File: src/rtl/fir_seq_mac.sv
`default_nettype none
// ============================================================================
// Module   : fir_seq_mac
// Brief    : Time-multiplexed FIR (one MAC iterated over N_TAPS) with
//            double-buffered coefficients, rounding and saturation.
// Revision : 1.0 - initial release
// ============================================================================
module fir_seq_mac #(
  parameter int DATA_W = 12,
  parameter int COEF_W = 12,
  parameter int N_TAPS = 16,
  parameter int OUT_W  = 16,
  parameter int SHIFT  = 11,
  parameter int SIGNED = 0
) (
  input  logic                      clk_78MHz,
  input  logic                      rst,
  input  logic                      en_fir_i,
  input  logic                      ready_i,
  input  logic [DATA_W-1:0]         data_in,
  input  logic                      coef_we_i,
  input  logic [$clog2(N_TAPS)-1:0] coef_addr_i,
  input  logic [COEF_W-1:0]         coef_data_i,
  input  logic                      coef_commit_i,
  output logic [OUT_W-1:0]          data_fir_o,
  output logic                      valid_o,
  output logic                      busy_o,
  output logic                      overrun_o
);

  localparam int c_IDX_W  = $clog2(N_TAPS);
  localparam int c_CNT_W  = $clog2(N_TAPS + 1);
  localparam int c_PROD_W = DATA_W + COEF_W;
  localparam int c_ACC_W  = c_PROD_W + c_IDX_W;
  localparam int c_EXT_W  = ((c_ACC_W > OUT_W) ? c_ACC_W : OUT_W) + 2;

  localparam logic [c_IDX_W-1:0]        c_LAST = c_IDX_W'(N_TAPS - 1);
  localparam logic [c_CNT_W-1:0]        c_FULL = c_CNT_W'(N_TAPS);
  localparam logic signed [c_EXT_W-1:0] c_ONE  = c_EXT_W'(1);
  localparam logic signed [c_EXT_W-1:0] c_RND  = c_ONE <<< (SHIFT - 1);
  localparam logic signed [c_EXT_W-1:0] c_MAX  = (SIGNED != 0) ?
                                                 (c_ONE <<< (OUT_W - 1)) - c_ONE :
                                                 (c_ONE <<< OUT_W) - c_ONE;
  localparam logic signed [c_EXT_W-1:0] c_MIN  = (SIGNED != 0) ?
                                                 -(c_ONE <<< (OUT_W - 1)) : '0;

  typedef enum logic [1:0] {
    S_IDLE = 2'd0,
    S_MAC  = 2'd1,
    S_OUT  = 2'd2
  } state_t;

  state_t r_state;
  state_t w_state_next;

  logic [DATA_W-1:0]  r_x       [N_TAPS];
  logic [COEF_W-1:0]  r_shadow  [N_TAPS];
  logic [COEF_W-1:0]  r_active  [N_TAPS];
  logic [COEF_W-1:0]  w_shadow_next [N_TAPS];
  logic [c_ACC_W-1:0] r_acc;
  logic [c_IDX_W-1:0] r_k;
  logic [c_CNT_W-1:0] r_cnt;
  logic               r_pending;

  logic w_accept;
  logic w_drop;
  logic w_copy;

  logic [DATA_W-1:0]         w_xk;
  logic [COEF_W-1:0]         w_ck;
  logic [c_PROD_W-1:0]       w_prod;
  logic [c_ACC_W-1:0]        w_prod_ext;
  logic [c_EXT_W-1:0]        w_acc_ext;
  logic signed [c_EXT_W-1:0] w_sum;
  logic signed [c_EXT_W-1:0] w_shr;
  logic [OUT_W-1:0]          w_sat;

  assign w_xk = r_x[r_k];
  assign w_ck = r_active[r_k];

  generate
    if (SIGNED != 0) begin : g_signed
      assign w_prod     = $signed(w_xk) * $signed(w_ck);
      assign w_prod_ext = {{c_IDX_W{w_prod[c_PROD_W-1]}}, w_prod};
      assign w_acc_ext  = {{(c_EXT_W - c_ACC_W){r_acc[c_ACC_W-1]}}, r_acc};
    end else begin : g_unsigned
      assign w_prod     = w_xk * w_ck;
      assign w_prod_ext = {{c_IDX_W{1'b0}}, w_prod};
      assign w_acc_ext  = {{(c_EXT_W - c_ACC_W){1'b0}}, r_acc};
    end
  endgenerate

  // Headroom in c_EXT_W keeps the rounding add and the clamp compare exact.
  assign w_sum = $signed(w_acc_ext) + c_RND;
  assign w_shr = w_sum >>> SHIFT;

  always_comb begin
    w_sat = w_shr[OUT_W-1:0];
    if (w_shr > c_MAX) begin
      w_sat = c_MAX[OUT_W-1:0];
    end else if (w_shr < c_MIN) begin
      w_sat = c_MIN[OUT_W-1:0];
    end
  end

  // A same-cycle write is folded into the value a commit copies.
  always_comb begin
    for (int i = 0; i < N_TAPS; i++) begin
      w_shadow_next[i] = r_shadow[i];
      if (coef_we_i && (coef_addr_i == c_IDX_W'(i))) begin
        w_shadow_next[i] = coef_data_i;
      end
    end
  end

  always_comb begin
    w_state_next = r_state;
    w_accept     = 1'b0;
    w_drop       = 1'b0;
    case (r_state)
      S_IDLE: begin
        if (ready_i) begin
          w_accept     = 1'b1;
          w_state_next = S_MAC;
        end
      end
      S_MAC: begin
        w_drop = ready_i;
        if (r_k == c_LAST) begin
          w_state_next = S_OUT;
        end
      end
      S_OUT: begin
        w_drop       = ready_i;
        w_state_next = S_IDLE;
      end
      default: w_state_next = S_IDLE;
    endcase
    // Bank copy only at IDLE or on the OUT->IDLE edge, never mid-MAC.
    w_copy = ((r_state == S_IDLE) || (r_state == S_OUT)) &&
             (coef_commit_i || r_pending);
    if (!en_fir_i) begin
      w_state_next = S_IDLE;
      w_accept     = 1'b0;
      w_drop       = 1'b0;
      w_copy       = 1'b0;
    end
  end

  always_ff @(posedge clk_78MHz) begin
    if (rst) begin
      for (int i = 0; i < N_TAPS; i++) begin
        r_shadow[i] <= '0;
      end
    end else begin
      r_shadow <= w_shadow_next;
    end
  end

  always_ff @(posedge clk_78MHz) begin
    if (rst) begin
      r_state    <= S_IDLE;
      r_acc      <= '0;
      r_k        <= '0;
      r_cnt      <= '0;
      r_pending  <= 1'b0;
      data_fir_o <= '0;
      valid_o    <= 1'b0;
      overrun_o  <= 1'b0;
      for (int i = 0; i < N_TAPS; i++) begin
        r_x[i]      <= '0;
        r_active[i] <= '0;
      end
    end else begin
      r_state <= w_state_next;
      if (!en_fir_i) begin
        r_acc      <= '0;
        r_k        <= '0;
        r_cnt      <= '0;
        data_fir_o <= '0;
        valid_o    <= 1'b0;
        overrun_o  <= 1'b0;
        for (int i = 0; i < N_TAPS; i++) begin
          r_x[i] <= '0;
        end
      end else begin
        valid_o <= 1'b0;
        if (w_drop) begin
          overrun_o <= 1'b1;
        end
        if (w_accept) begin
          r_x[0] <= data_in;
          for (int i = 1; i < N_TAPS; i++) begin
            r_x[i] <= r_x[i-1];
          end
          r_acc <= '0;
          r_k   <= '0;
          if (r_cnt != c_FULL) begin
            r_cnt <= r_cnt + c_CNT_W'(1);
          end
        end
        if (r_state == S_MAC) begin
          r_acc <= r_acc + w_prod_ext;
          r_k   <= r_k + c_IDX_W'(1);
        end
        // Warm-up samples run full timing but leave the output untouched.
        if ((r_state == S_OUT) && (r_cnt == c_FULL)) begin
          data_fir_o <= w_sat;
          valid_o    <= 1'b1;
        end
        if (w_copy) begin
          r_active  <= w_shadow_next;
          r_pending <= 1'b0;
        end else if (coef_commit_i) begin
          r_pending <= 1'b1;
        end
      end
    end
  end

  assign busy_o = (r_state != S_IDLE);

endmodule
`default_nettype wire

File: config.mk
export PLATFORM = asap7
export DESIGN_NAME = fir_seq_mac
export DESIGN_NICKNAME = d
export VERILOG_FILES = /design/src/rtl/fir_seq_mac.sv
export SDC_FILE = /design/constraint.sdc
export NUM_CORES = 1
export LEC_CHECK = 0
export ABC_AREA = 1
export BUFFER_PORTS_ARGS = -buffer_cell BUFx3_ASAP7_75t_R
export CORE_MARGIN = 2
export CORE_UTILIZATION = 55
export CORNER = WC
export DETAILED_ROUTE_END_ITERATION = 10
export GPL_ROUTABILITY_DRIVEN = 0
export PLACE_DENSITY = 0.7
export SLEW_MARGIN = 20
export SYNTH_ARGS = -nofsm -noshare
export SYNTH_HDL_FRONTEND = slang
export SYNTH_SLANG_ARGS = --single-unit
File: constraint.sdc
# times in ps, capacitances in fF
create_clock -name clk_78MHz -period 2850 [get_ports clk_78MHz]
set_clock_uncertainty 10 [all_clocks]
set_input_delay 142.5 -clock clk_78MHz [delete_from_list [all_inputs] [get_ports clk_78MHz]]
set_output_delay 142.5 -clock clk_78MHz [all_outputs]
set_load 1 [all_outputs]
File: asap7_excerpts/config.mk
# Excerpt of asap7/config.mk
# A value set with ?= is a default, which the design's own settings replace.
export DONT_USE_CELLS          = *x1p*_ASAP7* *xp*_ASAP7*
export DONT_USE_CELLS          += SDF* ICG*
export IO_PLACER_H             ?= M4
export IO_PLACER_V             ?= M5
export MIN_ROUTING_LAYER       ?= M2
export MIN_CLK_ROUTING_LAYER   ?= M4
export MAX_ROUTING_LAYER       ?= M7
File: asap7_excerpts/tech.lef
# Excerpt of asap7/lef/asap7_tech_1x_201209.lef
LAYER M1
  TYPE ROUTING ;
  DIRECTION VERTICAL ;
  PITCH 0.036 ;
  WIDTH 0.018 ;
END M1
LAYER M2
  TYPE ROUTING ;
  DIRECTION HORIZONTAL ;
  WIDTH 0.018 ;
  PITCH 0.045 0.036 ;
END M2
LAYER M3
  TYPE ROUTING ;
  DIRECTION VERTICAL ;
  PITCH 0.036 ;
  WIDTH 0.018 ;
END M3
LAYER M4
  TYPE ROUTING ;
  DIRECTION HORIZONTAL ;
  PITCH 0.048 ;
  WIDTH 0.024 ;
END M4
LAYER M5
  TYPE ROUTING ;
  DIRECTION VERTICAL ;
  PITCH 0.048 ;
  WIDTH 0.024 ;
END M5
LAYER M6
  TYPE ROUTING ;
  DIRECTION HORIZONTAL ;
  PITCH 0.064 ;
  WIDTH 0.032 ;
END M6
LAYER M7
  TYPE ROUTING ;
  DIRECTION VERTICAL ;
  PITCH 0.064 ;
  WIDTH 0.032 ;
  TYPE ROUTING ;
  DIRECTION VERTICAL ;
END M7
# Excerpt of asap7/lef/asap7sc7p5t_28_R_1x_220121a.lef
SITE asap7sc7p5t
  CLASS CORE ;
  SIZE 0.054 BY 0.270 ;
END asap7sc7p5t
File: asap7_excerpts/setRC.tcl
# Excerpt of asap7/setRC.tcl
# kohm/um and fF/um, for estimates until the routed wires are extracted.
set_layer_rc -layer M2 -resistance 4.62311E-02 -capacitance 1.84542E-01
set_layer_rc -layer M3 -resistance 3.63251E-02 -capacitance 1.53955E-01
set_layer_rc -layer M4 -resistance 2.03083E-02 -capacitance 1.89434E-01
set_layer_rc -layer M5 -resistance 1.93005E-02 -capacitance 1.71593E-01
set_layer_rc -layer M6 -resistance 1.18619E-02 -capacitance 1.76146E-01
set_layer_rc -layer M7 -resistance 1.25311E-02 -capacitance 1.47030E-01
set_wire_rc -signal -resistance 3.23151E-02 -capacitance 1.73323E-01
set_wire_rc -clock -resistance 5.13971E-02 -capacitance 1.44549E-01
File: asap7_excerpts/cells.lib
/* Excerpt of the cell library that the flow read, with its values unchanged. Cells: for some kinds
   of gate, the type with the most instances after synthesis (run 1). It also covers part of the
   worst setup path after synthesis (run 1). Some of that path's arcs have their delay table, in
   full. Where several tables fit an arc's edges, the slowest sets its delay; tables that set no
   delay on this path are left out. Further tables are examples, with their first few index points
   only. All files have the units and conditions of the first. Other cells, attributes and tables
   are omitted. */
/* asap7/lib/NLDM/asap7sc7p5t_AO_RVT_SS_nldm_211120.lib.gz */
library (asap7sc7p5t_AO_RVT_SS_nldm_211120) {
  delay_model : table_lookup;
  capacitive_load_unit (1,ff);
  leakage_power_unit : "1pW";
  time_unit : "1ps";
  voltage_unit : "1V";
  nom_temperature : 100;
  nom_voltage : 0.63;
  operating_conditions (PVT_0P63V_100C) {
    process : 1;
    temperature : 100;
    voltage : 0.63;
  }
  cell (AO21x1_ASAP7_75t_R) {
    area : 0.08748;
    leakage_power () {
      value : 1595.57;
    }
    pin (Y) {
      direction : output;
      function : "(A1 * A2) + (B)";
    }
    pin (A1) {
      direction : input;
      capacitance : 0.514506;
      rise_capacitance : 0.514506;
      fall_capacitance : 0.50706;
    }
    pin (A2) {
      direction : input;
      capacitance : 0.528252;
      rise_capacitance : 0.528014;
      fall_capacitance : 0.528252;
    }
    pin (B) {
      direction : input;
      capacitance : 0.529141;
      rise_capacitance : 0.525341;
      fall_capacitance : 0.529141;
    }
  }
}
/* asap7/lib/NLDM/asap7sc7p5t_INVBUF_RVT_SS_nldm_220122.lib.gz */
library (asap7sc7p5t_INVBUF_RVT_SS_nldm_211120) {
  lu_table_template (delay_template_7x7_x1) {
    variable_1 : input_net_transition;
    variable_2 : total_output_net_capacitance;
  }
  power_lut_template (power_template_7x7_x1) {
    variable_1 : input_transition_time;
    variable_2 : total_output_net_capacitance;
  }
  cell (BUFx2_ASAP7_75t_R) {
    area : 0.0729;
    leakage_power () {
      value : 1885.9;
    }
    pin (Y) {
      direction : output;
      function : "A";
      internal_power () {
        related_pin : "A";
        rise_power (power_template_7x7_x1) {
          index_1 ("5, 10");
          index_2 ("1.44, 2.88");
          values ( \
            "0.136934, 0.143171", \
            "0.135041, 0.141069" \
          );
        }
      }
    }
    pin (A) {
      direction : input;
      capacitance : 0.5065;
      rise_capacitance : 0.5065;
      fall_capacitance : 0.506375;
    }
  }
  cell (INVx1_ASAP7_75t_R) {
    area : 0.04374;
    leakage_power () {
      value : 707.158;
    }
    pin (Y) {
      direction : output;
      function : "!A";
      timing () {
        related_pin : "A";
        timing_sense : negative_unate;
        timing_type : combinational;
        cell_fall (delay_template_7x7_x1) {
          index_1 ("5, 10, 20, 40, 80, 160, 320");
          index_2 ("0.72, 1.44, 2.88, 5.76, 11.52, 23.04, 46.08");
          values ( \
            "8.10077, 11.6397, 18.61, 32.5206, 60.4052, 116.053, 227.272", \
            "10.0385, 13.475, 20.5114, 34.4091, 62.2385, 117.783, 229.035", \
            "13.3213, 17.2632, 24.2587, 38.2193, 66.037, 121.527, 232.688", \
            "17.9629, 23.5335, 31.9242, 45.8725, 73.6283, 129.002, 240.03", \
            "24.2246, 32.2549, 44.0278, 61.344, 89.3587, 144.255, 254.776", \
            "32.7812, 43.8698, 60.0924, 84.6722, 119.795, 176.055, 286.655", \
            "43.8774, 59.4999, 82.2933, 116.631, 166.354, 236.966, 349.355" \
          );
        }
      }
    }
    pin (A) {
      direction : input;
      capacitance : 0.578766;
      rise_capacitance : 0.578766;
      fall_capacitance : 0.578112;
    }
  }
}
/* asap7/lib/NLDM/asap7sc7p5t_OA_RVT_SS_nldm_211120.lib.gz */
library (asap7sc7p5t_OA_RVT_SS_nldm_211120) {
  lu_table_template (delay_template_7x7_x1) {
    variable_1 : input_net_transition;
    variable_2 : total_output_net_capacitance;
  }
  cell (OAI21x1_ASAP7_75t_R) {
    area : 0.11664;
    pin (Y) {
      direction : output;
      function : "(!A1 * !A2) + (!B)";
      timing () {
        related_pin : "B";
        timing_sense : negative_unate;
        timing_type : combinational;
        when : "(!A1 * A2)";
        cell_fall (delay_template_7x7_x1) {
          index_1 ("5, 10, 20, 40, 80, 160, 320");
          index_2 ("0.72, 1.44, 2.88, 5.76, 11.52, 23.04, 46.08");
          values ( \
            "11.4153, 14.6976, 21.1678, 33.7366, 58.9104, 109.034, 209.31", \
            "12.956, 16.2643, 22.6897, 35.372, 60.4675, 110.628, 210.918", \
            "16.2831, 19.6217, 26.0018, 38.6751, 63.8983, 114.026, 214.193", \
            "21.2404, 25.5968, 32.918, 45.6785, 70.674, 120.624, 220.797", \
            "27.8851, 33.9448, 43.7124, 59.3138, 84.8061, 134.846, 234.697", \
            "37.1255, 45.199, 58.4517, 79.5789, 112.051, 162.29, 262.003", \
            "50.0386, 60.8046, 78.3693, 106.97, 150.131, 216.462, 319.775" \
          );
        }
      }
    }
    pin (A1) {
      direction : input;
      capacitance : 1.02824;
      rise_capacitance : 1.02824;
      fall_capacitance : 1.01848;
    }
    pin (A2) {
      direction : input;
      capacitance : 0.874367;
      rise_capacitance : 0.874367;
      fall_capacitance : 0.872499;
    }
    pin (B) {
      direction : input;
      capacitance : 1.16756;
      rise_capacitance : 1.16664;
      fall_capacitance : 1.16756;
    }
  }
}
/* asap7/lib/NLDM/asap7sc7p5t_SEQ_RVT_SS_nldm_220123.lib */
library (asap7sc7p5t_SEQ_RVT_SS_nldm_220123) {
  power_lut_template (passive_power_template_7x1) {
    variable_1 : input_transition_time;
  }
  cell (DFFHQNx1_ASAP7_75t_R) {
    area : 0.2916;
    leakage_power () {
      value : 3148.24;
    }
    pin (QN) {
      direction : output;
      function : "IQN";
    }
    pin (CLK) {
      direction : input;
      capacitance : 0.446638;
      rise_capacitance : 0.446567;
      fall_capacitance : 0.446638;
      internal_power () {
        when : "(!D * !QN)";
        fall_power (passive_power_template_7x1) {
          index_1 ("5, 10");
          values ( \
            "0.451302, 0.449199" \
          );
        }
      }
    }
    pin (D) {
      direction : input;
      capacitance : 0.524726;
      rise_capacitance : 0.524726;
      fall_capacitance : 0.518657;
    }
    ff (IQN,IQNN) {
      clocked_on : "CLK";
      next_state : "!D";
    }
  }
}
/* asap7/lib/NLDM/asap7sc7p5t_SIMPLE_RVT_SS_nldm_211120.lib.gz */
library (asap7sc7p5t_SIMPLE_RVT_SS_nldm_211120) {
  lu_table_template (delay_template_7x7_x1) {
    variable_1 : input_net_transition;
    variable_2 : total_output_net_capacitance;
  }
  cell (NAND2x1_ASAP7_75t_R) {
    area : 0.08748;
    pin (Y) {
      direction : output;
      function : "(!A) + (!B)";
      timing () {
        related_pin : "A";
        timing_sense : negative_unate;
        timing_type : combinational;
        cell_rise (delay_template_7x7_x1) {
          index_1 ("5, 10, 20, 40, 80, 160, 320");
          index_2 ("0.72, 1.44, 2.88, 5.76, 11.52, 23.04, 46.08");
          values ( \
            "15.0962, 19.883, 29.2549, 47.7918, 84.6969, 158.391, 305.688", \
            "16.7544, 21.5823, 30.9931, 49.4975, 86.3887, 160.096, 307.408", \
            "20.3222, 25.1208, 34.5319, 53.1347, 90.0094, 163.691, 310.89", \
            "27.0473, 32.5429, 42.1174, 60.3528, 97.3364, 171.251, 318.23", \
            "36.5192, 44.0199, 56.3233, 75.6876, 112.783, 186.234, 333.076", \
            "49.6106, 59.9014, 76.6312, 102.907, 143.096, 216.843, 363.528", \
            "67.8863, 81.7722, 104.887, 140.586, 195.538, 278.349, 425.004" \
          );
        }
      }
    }
    pin (A) {
      direction : input;
      capacitance : 0.924899;
      rise_capacitance : 0.924899;
      fall_capacitance : 0.89242;
    }
    pin (B) {
      direction : input;
      capacitance : 0.924444;
      rise_capacitance : 0.924352;
      fall_capacitance : 0.924444;
    }
  }
  cell (NOR2x1_ASAP7_75t_R) {
    area : 0.08748;
    leakage_power () {
      value : 1352.53;
    }
    pin (Y) {
      direction : output;
      function : "(!A * !B)";
    }
    pin (A) {
      direction : input;
      capacitance : 0.940205;
      rise_capacitance : 0.913092;
      fall_capacitance : 0.940205;
    }
    pin (B) {
      direction : input;
      capacitance : 0.955654;
      rise_capacitance : 0.955654;
      fall_capacitance : 0.953931;
    }
  }
}
======== Cells and area after synthesis (run 1), for the excerpt's cell types ========
instances and area
  cell type         number  total area (um^2)
  DFFHQNx1          638     186.041
  BUFx2             497     36.231
  INVx1             483     21.126
  NOR2x1            383     33.505
  AO21x1            377     32.980
  NAND2x1           344     30.093
  OAI21x1           120     13.997
  other types (35)  1397    167.218
  all cells         4239    521.191

======== Cell delays on the worst setup path before layout (run 1) ========
Ideal clock, no wire load.
start of the path
  path kind ............................... register -> register
  launch clock arrival .................... 0.0 ps
arc by arc
  cell type          timing arc  transitions   input transition (ps)  fanout  output load (fF)  cell delay (ps)
  DFFHQNx1           CLK to QN   rise to fall  0.0                    1       2.17              82.1
  BUFx12f            A to Y      fall to fall  47.7                   8       9.99              40.5
  BUFx4f             A to Y      fall to fall  17.6                   10      8.82              39.3
  BUFx4f             A to Y      fall to fall  29.0                   10      5.40              38.6
  BUFx3              A to Y      fall to fall  21.0                   10      5.36              38.7
  BUFx2              A to Y      fall to fall  25.2                   10      5.29              46.0
  BUFx2              A to Y      fall to fall  33.3                   10      5.30              48.9
  BUFx2              A to Y      fall to fall  33.5                   10      5.42              49.3
  OA21x2             A2 to Y     fall to fall  34.1                   1       0.55              41.3
  OR3x1              A to Y      fall to fall  13.6                   1       0.43              39.6
  AO32x1             A3 to Y     fall to fall  16.0                   1       0.51              45.9
  BUFx2              A to Y      fall to fall  16.6                   8       5.72              44.2
  [... 11 more ...]  --          --            --                     --      --                --
  FAx1               B to SN     rise to rise  37.0                   5       3.87              146.9
  INVx1              A to Y      rise to fall  187.0                  2       1.92              52.3
  NAND2x1            A to Y      fall to rise  59.4                   3       2.62              47.0
  OAI21x1            A2 to Y     rise to fall  57.2                   2       1.46              25.8
  AOI21x1            A2 to Y     fall to rise  28.6                   1       1.17              23.6
  OAI21x1            B to Y      rise to fall  30.2                   4       3.18              30.8
  AOI21x1            A2 to Y     fall to rise  39.9                   3       2.29              33.8
  OAI21x1            A2 to Y     rise to fall  46.5                   3       2.29              28.2
  AOI21x1            A2 to Y     fall to rise  33.6                   3       2.79              35.5
  OAI21x1            A1 to Y     rise to fall  52.2                   2       1.79              25.9
  AND2x4             B to Y      fall to fall  28.8                   1       1.81              33.8
  NOR2x2             A to Y      fall to rise  12.6                   1       0.52              13.1
at the end point
  arrival time ............................ 1518.8 ps
  required time ........................... 2810.1 ps
  path slack .............................. 1291.3 ps

==> results of run 1 <==
[layer usage]
layer  vias up  wire, um
M6           0         0
M5           0       173
M7           -         0
M2       18954      3980
M4         133       796
M1       12796         -
M3        1503      5338
[synth_stat cells, types with 2 or more instances]
cell type,number,area [um2]
BUFx3,11,0.9623
INVx1,483,21.13
INVx8,2,0.2916
AO21x1,377,32.98
INVx4,2,0.1750
BUFx4f,10,1.166
AO22x1,17,2.231
BUFx12f,9,2.362
AO221x1,5,0.7290
AO32x1,204,23.79
AND3x1,38,3.324
NAND2x2,7,1.021
AOI22x1,4,0.5832
NOR2x1,383,33.50
OR2x2,10,0.8748
XNOR2x2,11,1.764
BUFx2,497,36.23
OR3x1,59,5.161
AOI221x1,4,0.8165
BUFx6f,2,0.2916
OA21x2,341,34.80
NOR3x1,2,0.3208
DFFHQNx1,638,186.0
AND2x4,2,0.2916
FAx1,113,23.07
OAI21x1,120,14.00
XOR2x2,51,8.179
AOI21x1,327,38.14
AND2x2,100,8.748
NOR2x2,6,0.8748
INVx2,7,0.4082
OA211x2,37,4.316
NAND2x1,344,30.09
NAND3x1,5,0.8019
OAI22x1,4,0.5832
[logic make-up (layout without fill, tap and decap cells)]
| family | after synthesis | after routing | share of synthesized area, % |
|---|---|---|---|
| adders and majority gates | 114 | 114 | 4.451 |
| and+or+nand+nor | 958 | 958 | 16.35 |
| xor gates and xnor gates | 62 | 62 | 1.908 |
| DFF | 638 | 638 | 35.70 |
| buffers and inverters | 1023 | 678 | 12.09 |
| AOI/OAI and AO/OA | 1444 | 1444 | 29.50 |
[sequential cells by signal, summed over array words and instances, names as in the netlist, named ones only]
| register | count |
|---|---|
| overrun_o | 1 |
| r_shadow | 192 |
| r_acc | 28 |
| r_cnt | 5 |
| r_pending | 1 |
| valid_o | 1 |
| r_active | 192 |
| data_fir_o | 16 |
| r_x | 192 |
| r_k | 4 |
| r_state | 2 |
[worst max-delay path: stages, from the launching register on]
cell and delay, ps:
DFFHQNx3 186, INVx4 109, BUFx2 154, NOR2x1 49
OAI21x1 28, AOI21x1 23, OAI21x1 29, OAI21x1 75
AND2x2 70, FAx1 93, FAx1 115, FAx1 81
INVx1 31, FAx1 62, INVx1 31, FAx1 170
INVx1 59, NAND2x1 52, OAI21x1 28, AOI21x1 25
OAI21x1 34, AOI21x1 39, OAI21x1 31, AOI21x1 41
OAI21x1 29, AND2x4 36, NOR2x2 14
[area by class of cell]
cell class,count,area share (%)
repair buffers,117,2.440
well taps,283,1.597
clock buffers,57,2.708
inverters,494,4.277
multi-input cells,2578,52.65
clock inverters,10,0.3019
flip-flops and latches,638,36.02
[power groups by stage]
stage          registers (W)   logic, W  clock network (W)
6_report            0.000223  0.0000591           0.000156
3_5_place_dp        0.000230  0.0000575                  0
3_3_place_gp        0.000230  0.0000571                  0
2_1_floorplan       0.000229  0.0000538                  0
5_1_grt             0.000223  0.0000617           0.000164
4_1_cts             0.000223  0.0000576           0.000157
[per-stage QoR]
| stage | instance area, um2 | instances | util, % | total power, W |
|---|---|---|---|---|
| 6_report | 516.8 | 4177 | 55.13 | 0.0004377 |
| 5_1_grt | 516.8 | 4177 | 55.13 | 0.0004481 |
| 4_1_cts | 513.5 | 4165 | 54.78 | 0.0004377 |
| 3_5_place_dp | 498.0 | 4098 | 53.12 | 0.0002870 |
| 3_3_place_gp | 497.6 | 4094 | 53.08 | 0.0002867 |
| 2_1_floorplan | 521.2 | 4239 | - | 0.0002823 |
[worst paths after layout]
path / slack, ps / end / startpoint
worst max register to register: 1071 / r_acc[27] / r_k[0]
worst min-delay path: 42 / r_x[0][8] / data_in[8]
worst min register to register: 69 / r_acc[4] / r_acc[4]
worst max-delay path: 1071 / r_acc[27] / r_k[0]
==> flow_metrics.env, run 1 <==
export IMPL_postCtsSetupBuffers=0
export IMPL_multiInputGateArea_um2=272.1
export IMPL_synth_warnings=1
export IMPL_syn_nets=4386
export IMPL_cts_sinks=638
export IMPL_drc=0
export IMPL_p_leak_nw=6636
export IMPL_final_common_cell="DFFHQNx1"
export IMPL_p_clk_share_pct=35.7
export IMPL_most_common_layout_cells="DFFHQNx1 (632), INVx1 (480), NOR2x1 (383), AO21x1 (377), NAND2x1 (344)"
export IMPL_grt_max_degree=101
export IMPL_critPathRequiredTime_ps=2947
export IMPL_overflow=0
export IMPL_setup_viol=0
export IMPL_crit_path_start_kind="flip-flop"
export IMPL_path_class="reg2reg"
export IMPL_min_period_ps=1779
export IMPL_ir_drop_mv=0.4251
export IMPL_num_nets_final=4013
export IMPL_grt_pass1_vias=29700
export IMPL_pin_count=53
export IMPL_postSynth_asyncResetShare_pct=0
export IMPL_cts_tree="built"
export IMPL_status="finished clean"
export IMPL_cts_hold_buf=0
export IMPL_start_util_pct=55.60
export IMPL_nFillCells=4946
export IMPL_clk_pin_slew_ps=24
export IMPL_arrival_ps=1876
export IMPL_power_frac_seq_pct=50.8
export IMPL_fin_crit_sh_pct=62.41
export IMPL_seq_area_frac_synth_pct=35.70
export IMPL_swShare_pct=25.64
export IMPL_slew_viol_final=0
export IMPL_p_per_area_nw_per_um2=846.8
export IMPL_via_per_inst=7.993
export IMPL_cap_violations=0
export IMPL_m2_usage_pct=23.79
export IMPL_synth_cells=4239
export IMPL_cts_buffer_depth=3
export IMPL_rsz0062_at_grt="no"
export IMPL_syn2layout_area_growth_pct=-0.8364
export IMPL_p_int_w=0.0003188
export IMPL_cts_made_buffers=37
export IMPL_combPwrFrac_pct=13.5
export IMPL_initialDrtViolationCount=937
export IMPL_drive_gt1_share_pct=19.85
export IMPL_ys_ff_latch=638
export IMPL_antenna_left=0
export IMPL_synth_cell_types=42
export IMPL_fin_ws_ps=1071
export IMPL_busiest_layer="M2"
export IMPL_dr_pass1_iters=6
export IMPL_syn_avg_cell_area_um2=0.1230
export IMPL_die_w_um=34.78
export IMPL_cts_resized=0
export IMPL_track_usage_pct=9.898
export IMPL_dieArea_um2=1210
export IMPL_port_buffers=52
export IMPL_antennaDiodeCount=0
export IMPL_endpoint_kind="flip-flop"
export IMPL_clock_latency_ps=143
export IMPL_reg2reg_depth=26
export IMPL_cp_max_fo=32
export IMPL_coreArea_um2=937.5
export IMPL_whs_ps=41.87
export IMPL_use_m4_pct=1.233
export IMPL_finalHoldViolCount=0
export IMPL_fmax_ghz=0.5622
export IMPL_root_buffer="BUFx8"
export IMPL_routedWlPerCell_um=2.463
export IMPL_grt_pass1_wl_um=15900
export IMPL_p_switching_w=0.0001122
export IMPL_hpwlAfterDp_um=6708
export IMPL_regArea_um2=186.2
export IMPL_rows=113
export IMPL_synthesis_area_um2=521.2
export IMPL_worst_slew_pin_transition_ps=268.8
export IMPL_htree_levels=2
export IMPL_num_vias=33386
export IMPL_drt_total_wl_um=10290
export IMPL_hold_class="in2reg"
export IMPL_finalSetupTns_ps=0
export IMPL_whs_path_depth=3
export IMPL_max_slew_margin_rel_pct=16.01
export IMPL_die_h_um=34.78
export IMPL_dpl_worst_slack_ps=1102
export IMPL_grt_use_m3_pct=21.32
export IMPL_synth_flop_cell="DFFHQNx1"
Power figures use the tool's default switching activity.
==> run 2, diff against run 1 <==
==> constraint.sdc (replaced) <==
# times in ps, capacitances in fF
create_clock -name clk_78MHz -period 1860 [get_ports clk_78MHz]
set_clock_uncertainty 10 [all_clocks]
set_input_delay 93 -clock clk_78MHz [delete_from_list [all_inputs] [get_ports clk_78MHz]]
set_output_delay 93 -clock clk_78MHz [all_outputs]
set_load 1 [all_outputs]
==> run 2 against run 1 <==
  * Worst setup slack lost 840 ps
  * Clock power is 56% higher
  * Hold slack worse by 25 ps
  * Cell count increased by 0.31%
  * Power is 53% higher
  * Global-route usage shrank 0.14 points
  * Utilization barely moved
==> flow_metrics.env, run 2 (synthesis gave the netlist of run 1 again) <==
export IMPL_status="finished clean"
export IMPL_routedWlPerCell_um=2.425
export IMPL_fin_cells=4190
export IMPL_drt_total_wl_um=10160
export IMPL_cts_buffer_depth=3
export IMPL_critPathMaxStageDelay_ps=167
export IMPL_combPwrFrac_pct=12.9
export IMPL_swShare_pct=25.78
export IMPL_critPathRequiredTime_ps=1960
export IMPL_rsz0062_at_grt="no"
export IMPL_top_regs="r_active x192, r_shadow x192, r_x x192"
export IMPL_dr_pass1_iters=4
export IMPL_initialDrtViolationCount=748
export IMPL_most_common_layout_cells="DFFHQNx1 (632), INVx1 (480), NOR2x1 (383), AO21x1 (377), NAND2x1 (344)"
export IMPL_slew_viol_final=0
export IMPL_p_clk_share_pct=36.4
export IMPL_worstSetupPathDepth=25
export IMPL_cp_num_buf_inv=4
export IMPL_htree_levels=2
export IMPL_dpl_cell_area_um2=498.4
export IMPL_final_area_um2=517.2
export IMPL_endpoint_kind="flip-flop"
export IMPL_finalSetupTns_ps=0
export IMPL_power_frac_seq_pct=50.6
export IMPL_syn2layout_area_growth_pct=-0.7581
export IMPL_cpMostUsedCell="FAx1"
export IMPL_track_usage_pct=9.760
export IMPL_finalHoldViolCount=0
export IMPL_dp_cells=4102
export IMPL_fmax_ghz=0.6125
export IMPL_final_common_cell="DFFHQNx1"
export IMPL_grt_pass1_vias=29757
export IMPL_clock_latency_ps=142
export IMPL_hold_class="in2reg"
export IMPL_root_buffer="BUFx8"
export IMPL_whs_path_depth=4
export IMPL_clk_pin_slew_ps=24
export IMPL_postCtsSetupBuffers=0
export IMPL_drive_gt1_share_pct=20.12
export IMPL_rows=113
export IMPL_cts_made_buffers=38
export IMPL_cp_max_fo=28
export IMPL_antenna_left=0
export IMPL_drc=0
export IMPL_overflow=0
export IMPL_die_h_um=34.78
export IMPL_crit_path_start_kind="flip-flop"
export IMPL_fin_crit_sh_pct=87.78
export IMPL_grt_pass1_wl_um=15750
export IMPL_p_per_area_nw_per_um2=1297
export IMPL_antennaDiodeCount=0
export IMPL_num_vias=33368
export IMPL_die_w_um=34.78
export IMPL_cts_sinks=638
export IMPL_cts_tree="built"
export IMPL_p_switching_w=0.0001730
export IMPL_worst_slew_pin_transition_ps=248.2
export IMPL_pin_count=53
export IMPL_hpwlAfterDp_um=6715
export IMPL_p_int_w=0.0004914
export IMPL_arrival_ps=1732
export IMPL_path_class="reg2reg"
export IMPL_ir_drop_mv=0.6778
export IMPL_port_buffers=52
export IMPL_max_slew_margin_rel_pct=22.44
export IMPL_reg2reg_depth=25
export IMPL_min_period_ps=1633
export IMPL_cp_top_family="adder cells"
export IMPL_setup_viol=0
export IMPL_via_per_inst=7.964
export IMPL_cap_violations=0
export IMPL_p_total_w=0.0006710
export IMPL_start_util_pct=55.60
export IMPL_cts_resized=0
export IMPL_worst_path_max_delay_cell="FAx1"
export IMPL_coreArea_um2=937.5
export IMPL_p_leak_nw=6619
export IMPL_num_nets_final=4026
export IMPL_grt_max_degree=108
export IMPL_dieArea_um2=1210
==> run 2: worst register-to-register path: cells and delay by family (launching register included) <==
kind	cells	stage delay, ps
and+or+nand+nor	6	334
buffers and inverters	4	191
AOI/OAI and AO/OA	10	419
DFF	1	118
adders and majority gates	5	531
==> run 2: worst paths after layout <==
path | startpoint | endpoint | slack, ps
setup / recovery | r_k[1] | r_acc[27] | 227
hold / removal | rst | r_active[177] | 17
setup reg to reg | r_k[1] | r_acc[27] | 227
hold reg to reg | r_acc[4] | r_acc[4] | 75
==> run 2: area by class of cell <==
cell class	count	area, um2
sequential	638	186.2
clock buffer	56	14.20
clock inverter	12	2.289
multi-input combinational	2578	272.1
fill	4927	420.2
tap	283	8.252
inverter	494	22.10
timing repair buffer	129	12.09
==> run 2: power by group through the flow <==
stage,clock [W],sequential (W),combinational [W]
floorplan,0,0.000349,0.0000795
global placement,0,0.000351,0.0000851
detailed placement,0,0.000351,0.0000854
CTS,0.000247,0.000340,0.0000861
global route,0.000256,0.000340,0.0000909
finish,0.000244,0.000340,0.0000868
==> run 2: metrics by stage <==
step / utilization [%] / setup WS (ps) / hold slack, ps
after floorplan: - / 301.3 / 65.58
after global placement: 53.17 / 258.8 / 73.85
after detailed placement: 53.17 / 241.7 / 73.92
after CTS: 55.04 / 232.3 / 1.103
after global routing: 55.18 / 138.9 / 6.359
final: 55.18 / 227.2 / 16.74
==> run 2: timing repair <==
item,4_1_cts,5_1_grt
hold buffers,15,1
setup endpoints to repair,0,0
hold endpoints to repair,23,2
==> run 2: metal layers <==
layer  wire (um)  global-route usage [%]  vias to the layer above
M1             -                       -                    12821
M2          3913                   22.91                    18864
M3          5247                   21.19                     1526
M4           774                   1.355                      157
M5           224                   1.585                        0
M6             0                       0                        0
M7             0                0.004554                        -
==> run 3, diff against run 2 <==
--- a/config.mk
+++ b/config.mk
@@ -10,6 +10,7 @@
 export CORE_MARGIN = 2
 export CORE_UTILIZATION = 55
 export CORNER = WC
+export CTS_BUF_LIST = BUFx4_ASAP7_75t_R BUFx8_ASAP7_75t_R BUFx16f_ASAP7_75t_R
 export DETAILED_ROUTE_END_ITERATION = 10
 export GPL_ROUTABILITY_DRIVEN = 0
 export PLACE_DENSITY = 0.7
==> run 3 against run 2 <==
  * Worst setup slack worse by 7.4 ps
  * Sequential cell count stayed put
  * Clock power hardly changed
  * Via count is 0.11% higher
  * Critical path depth stayed put
  * First-iteration DRC count is 4.5% higher
  * Sequential share of layout area hardly changed
  * Count of clock-buffer cells in the layout is 3 lower
  * Register-to-register slack worse by 7 ps
  * Power is 0.19% lower
  * Design area hardly changed
  * Global-route usage hardly changed
  * Largest cell class unchanged
==> flow_metrics.env, run 3 (synthesis gave the netlist of run 1 again) <==
export IMPL_postCtsSetupBuffers=0
export IMPL_setup_viol=0
export IMPL_worst_slew_pin_transition_ps=254.8
export IMPL_p_leak_nw=6617
export IMPL_cp_max_fo=28
export IMPL_worst_path_max_delay_cell="FAx1"
export IMPL_cts_tree="built"
export IMPL_via_per_inst=7.973
export IMPL_coreArea_um2=937.5
export IMPL_critPathMaxStageDelay_ps=167
export IMPL_path_class="reg2reg"
export IMPL_cts_made_buffers=38
export IMPL_fin_cells=4190
export IMPL_antennaDiodeCount=0
export IMPL_most_common_layout_cells="DFFHQNx1 (632), INVx1 (480), NOR2x1 (383), AO21x1 (377), NAND2x1 (344)"
export IMPL_critPathRequiredTime_ps=1959
export IMPL_max_slew_margin_rel_pct=20.37
export IMPL_clock_latency_ps=142
export IMPL_pin_count=53
export IMPL_clk_pin_slew_ps=27
export IMPL_routedLengthm2_um=3919
export IMPL_initialDrtViolationCount=782
export IMPL_track_usage_pct=9.770
export IMPL_wl_m3_um=5265
export IMPL_grt_pass1_vias=29763
export IMPL_finalSetupTns_ps=0
export IMPL_routedWlPerCell_um=2.431
export IMPL_overflow=0
export IMPL_cp_num_buf_inv=4
export IMPL_cts_resized=0
export IMPL_root_buffer="BUFx8"
export IMPL_final_area_um2=517.2
export IMPL_hold_class="in2reg"
export IMPL_top_regs="r_active x192, r_shadow x192, r_x x192"
export IMPL_num_nets_final=4026
export IMPL_port_buffers=52
export IMPL_dieArea_um2=1210
export IMPL_arrival_ps=1740
export IMPL_hpwlAfterDp_um=6715
export IMPL_syn2layout_area_growth_pct=-0.7748
export IMPL_finalHoldViolCount=0
export IMPL_endpoint_kind="flip-flop"
export IMPL_drt_total_wl_um=10190
export IMPL_fmax_ghz=0.6097
export IMPL_grt_max_degree=108
export IMPL_min_period_ps=1640
export IMPL_cts_buffer_depth=3
export IMPL_final_common_cell="DFFHQNx1"
export IMPL_rows=113
export IMPL_grt_pass1_wl_um=15760
export IMPL_dp_cells=4102
export IMPL_status="finished clean"
export IMPL_dr_pass1_iters=5
export IMPL_cts_sinks=638
export IMPL_fin_crit_sh_pct=88.18
export IMPL_rsz0062_at_grt="no"
export IMPL_die_h_um=34.78
export IMPL_crit_path_start_kind="flip-flop"
export IMPL_antenna_left=0
export IMPL_start_util_pct=55.60
export IMPL_cap_violations=0
export IMPL_wl_m4_um=769
export IMPL_drive_gt1_share_pct=20.12
export IMPL_drc=0
export IMPL_htree_levels=2
export IMPL_slew_viol_final=0
export IMPL_whs_ps=16.11
export IMPL_dpl_cell_area_um2=498.4
export IMPL_cp_top_family="adder cells"
export IMPL_ir_drop_mv=0.6754
export IMPL_p_per_area_nw_per_um2=1295
export IMPL_die_w_um=34.78
export IMPL_num_vias=33406
export IMPL_cpMostUsedCell="FAx1"
export IMPL_cts_hold_buf=15
run 3: cell types whose count changed in the layout (fill, tap and decap cells not counted), sizes merged:
cell	delta
BUF	-3
INV	+3
run 3: final cells by class:
cell class / count / area, um2
clock buffers: 53 / 13.94
clock inverters: 15 / 2.464
fillers: 4918 / 420.3
inverters: 494 / 22.10
multi-input cells: 2578 / 272.1
flip-flops and latches: 638 / 186.2
well taps: 283 / 8.252
repair buffers: 129 / 12.09
run 3: worst paths after layout:
path	start	to	slack, ps	depth (start not counted)
max	r_k[1]	r_acc[27]	220	25
min	rst	r_active[177]	16	4
max reg2reg	r_k[1]	r_acc[27]	220	25
min reg2reg	r_shadow[174]	r_active[174]	74	2
run 3: metal layers:
layer  vias to the layer above  share of wire [%]  GRT usage, %
M5                           0                2.3         1.627
M3                        1540                 52         21.21
M1                       12821                  -             -
M2                       18860                 38         22.93
M7                           -                  0      0.004554
M4                         185                7.5         1.330
M6                           0                  0             0
run 3: through the flow:
| stage | util (%) | power, W | worst slack (ps) |
|---|---|---|---|
| 2_1_floorplan | - | 0.0004288 | 301.3 |
| 3_3_place_gp | 53.17 | 0.0004357 | 258.8 |
| 3_5_place_dp | 53.17 | 0.0004359 | 241.7 |
| 4_1_cts | 55.03 | 0.0006712 | 232.0 |
| 5_1_grt | 55.17 | 0.0006857 | 138.8 |
| 6_report | 55.17 | 0.0006698 | 219.8 |
run 3: report_power, final:
part           total (W)  switching (W)  internal (W)
combinational  0.0000869      0.0000518     0.0000304
sequential      0.000340     0.00000527      0.000333
clock           0.000243       0.000116      0.000127
run 3: worst min-delay path, cell delays in order:
cell     delay [ps]
BUFx2            21
BUFx12           35
AO21x1           26
AOI21x1          12
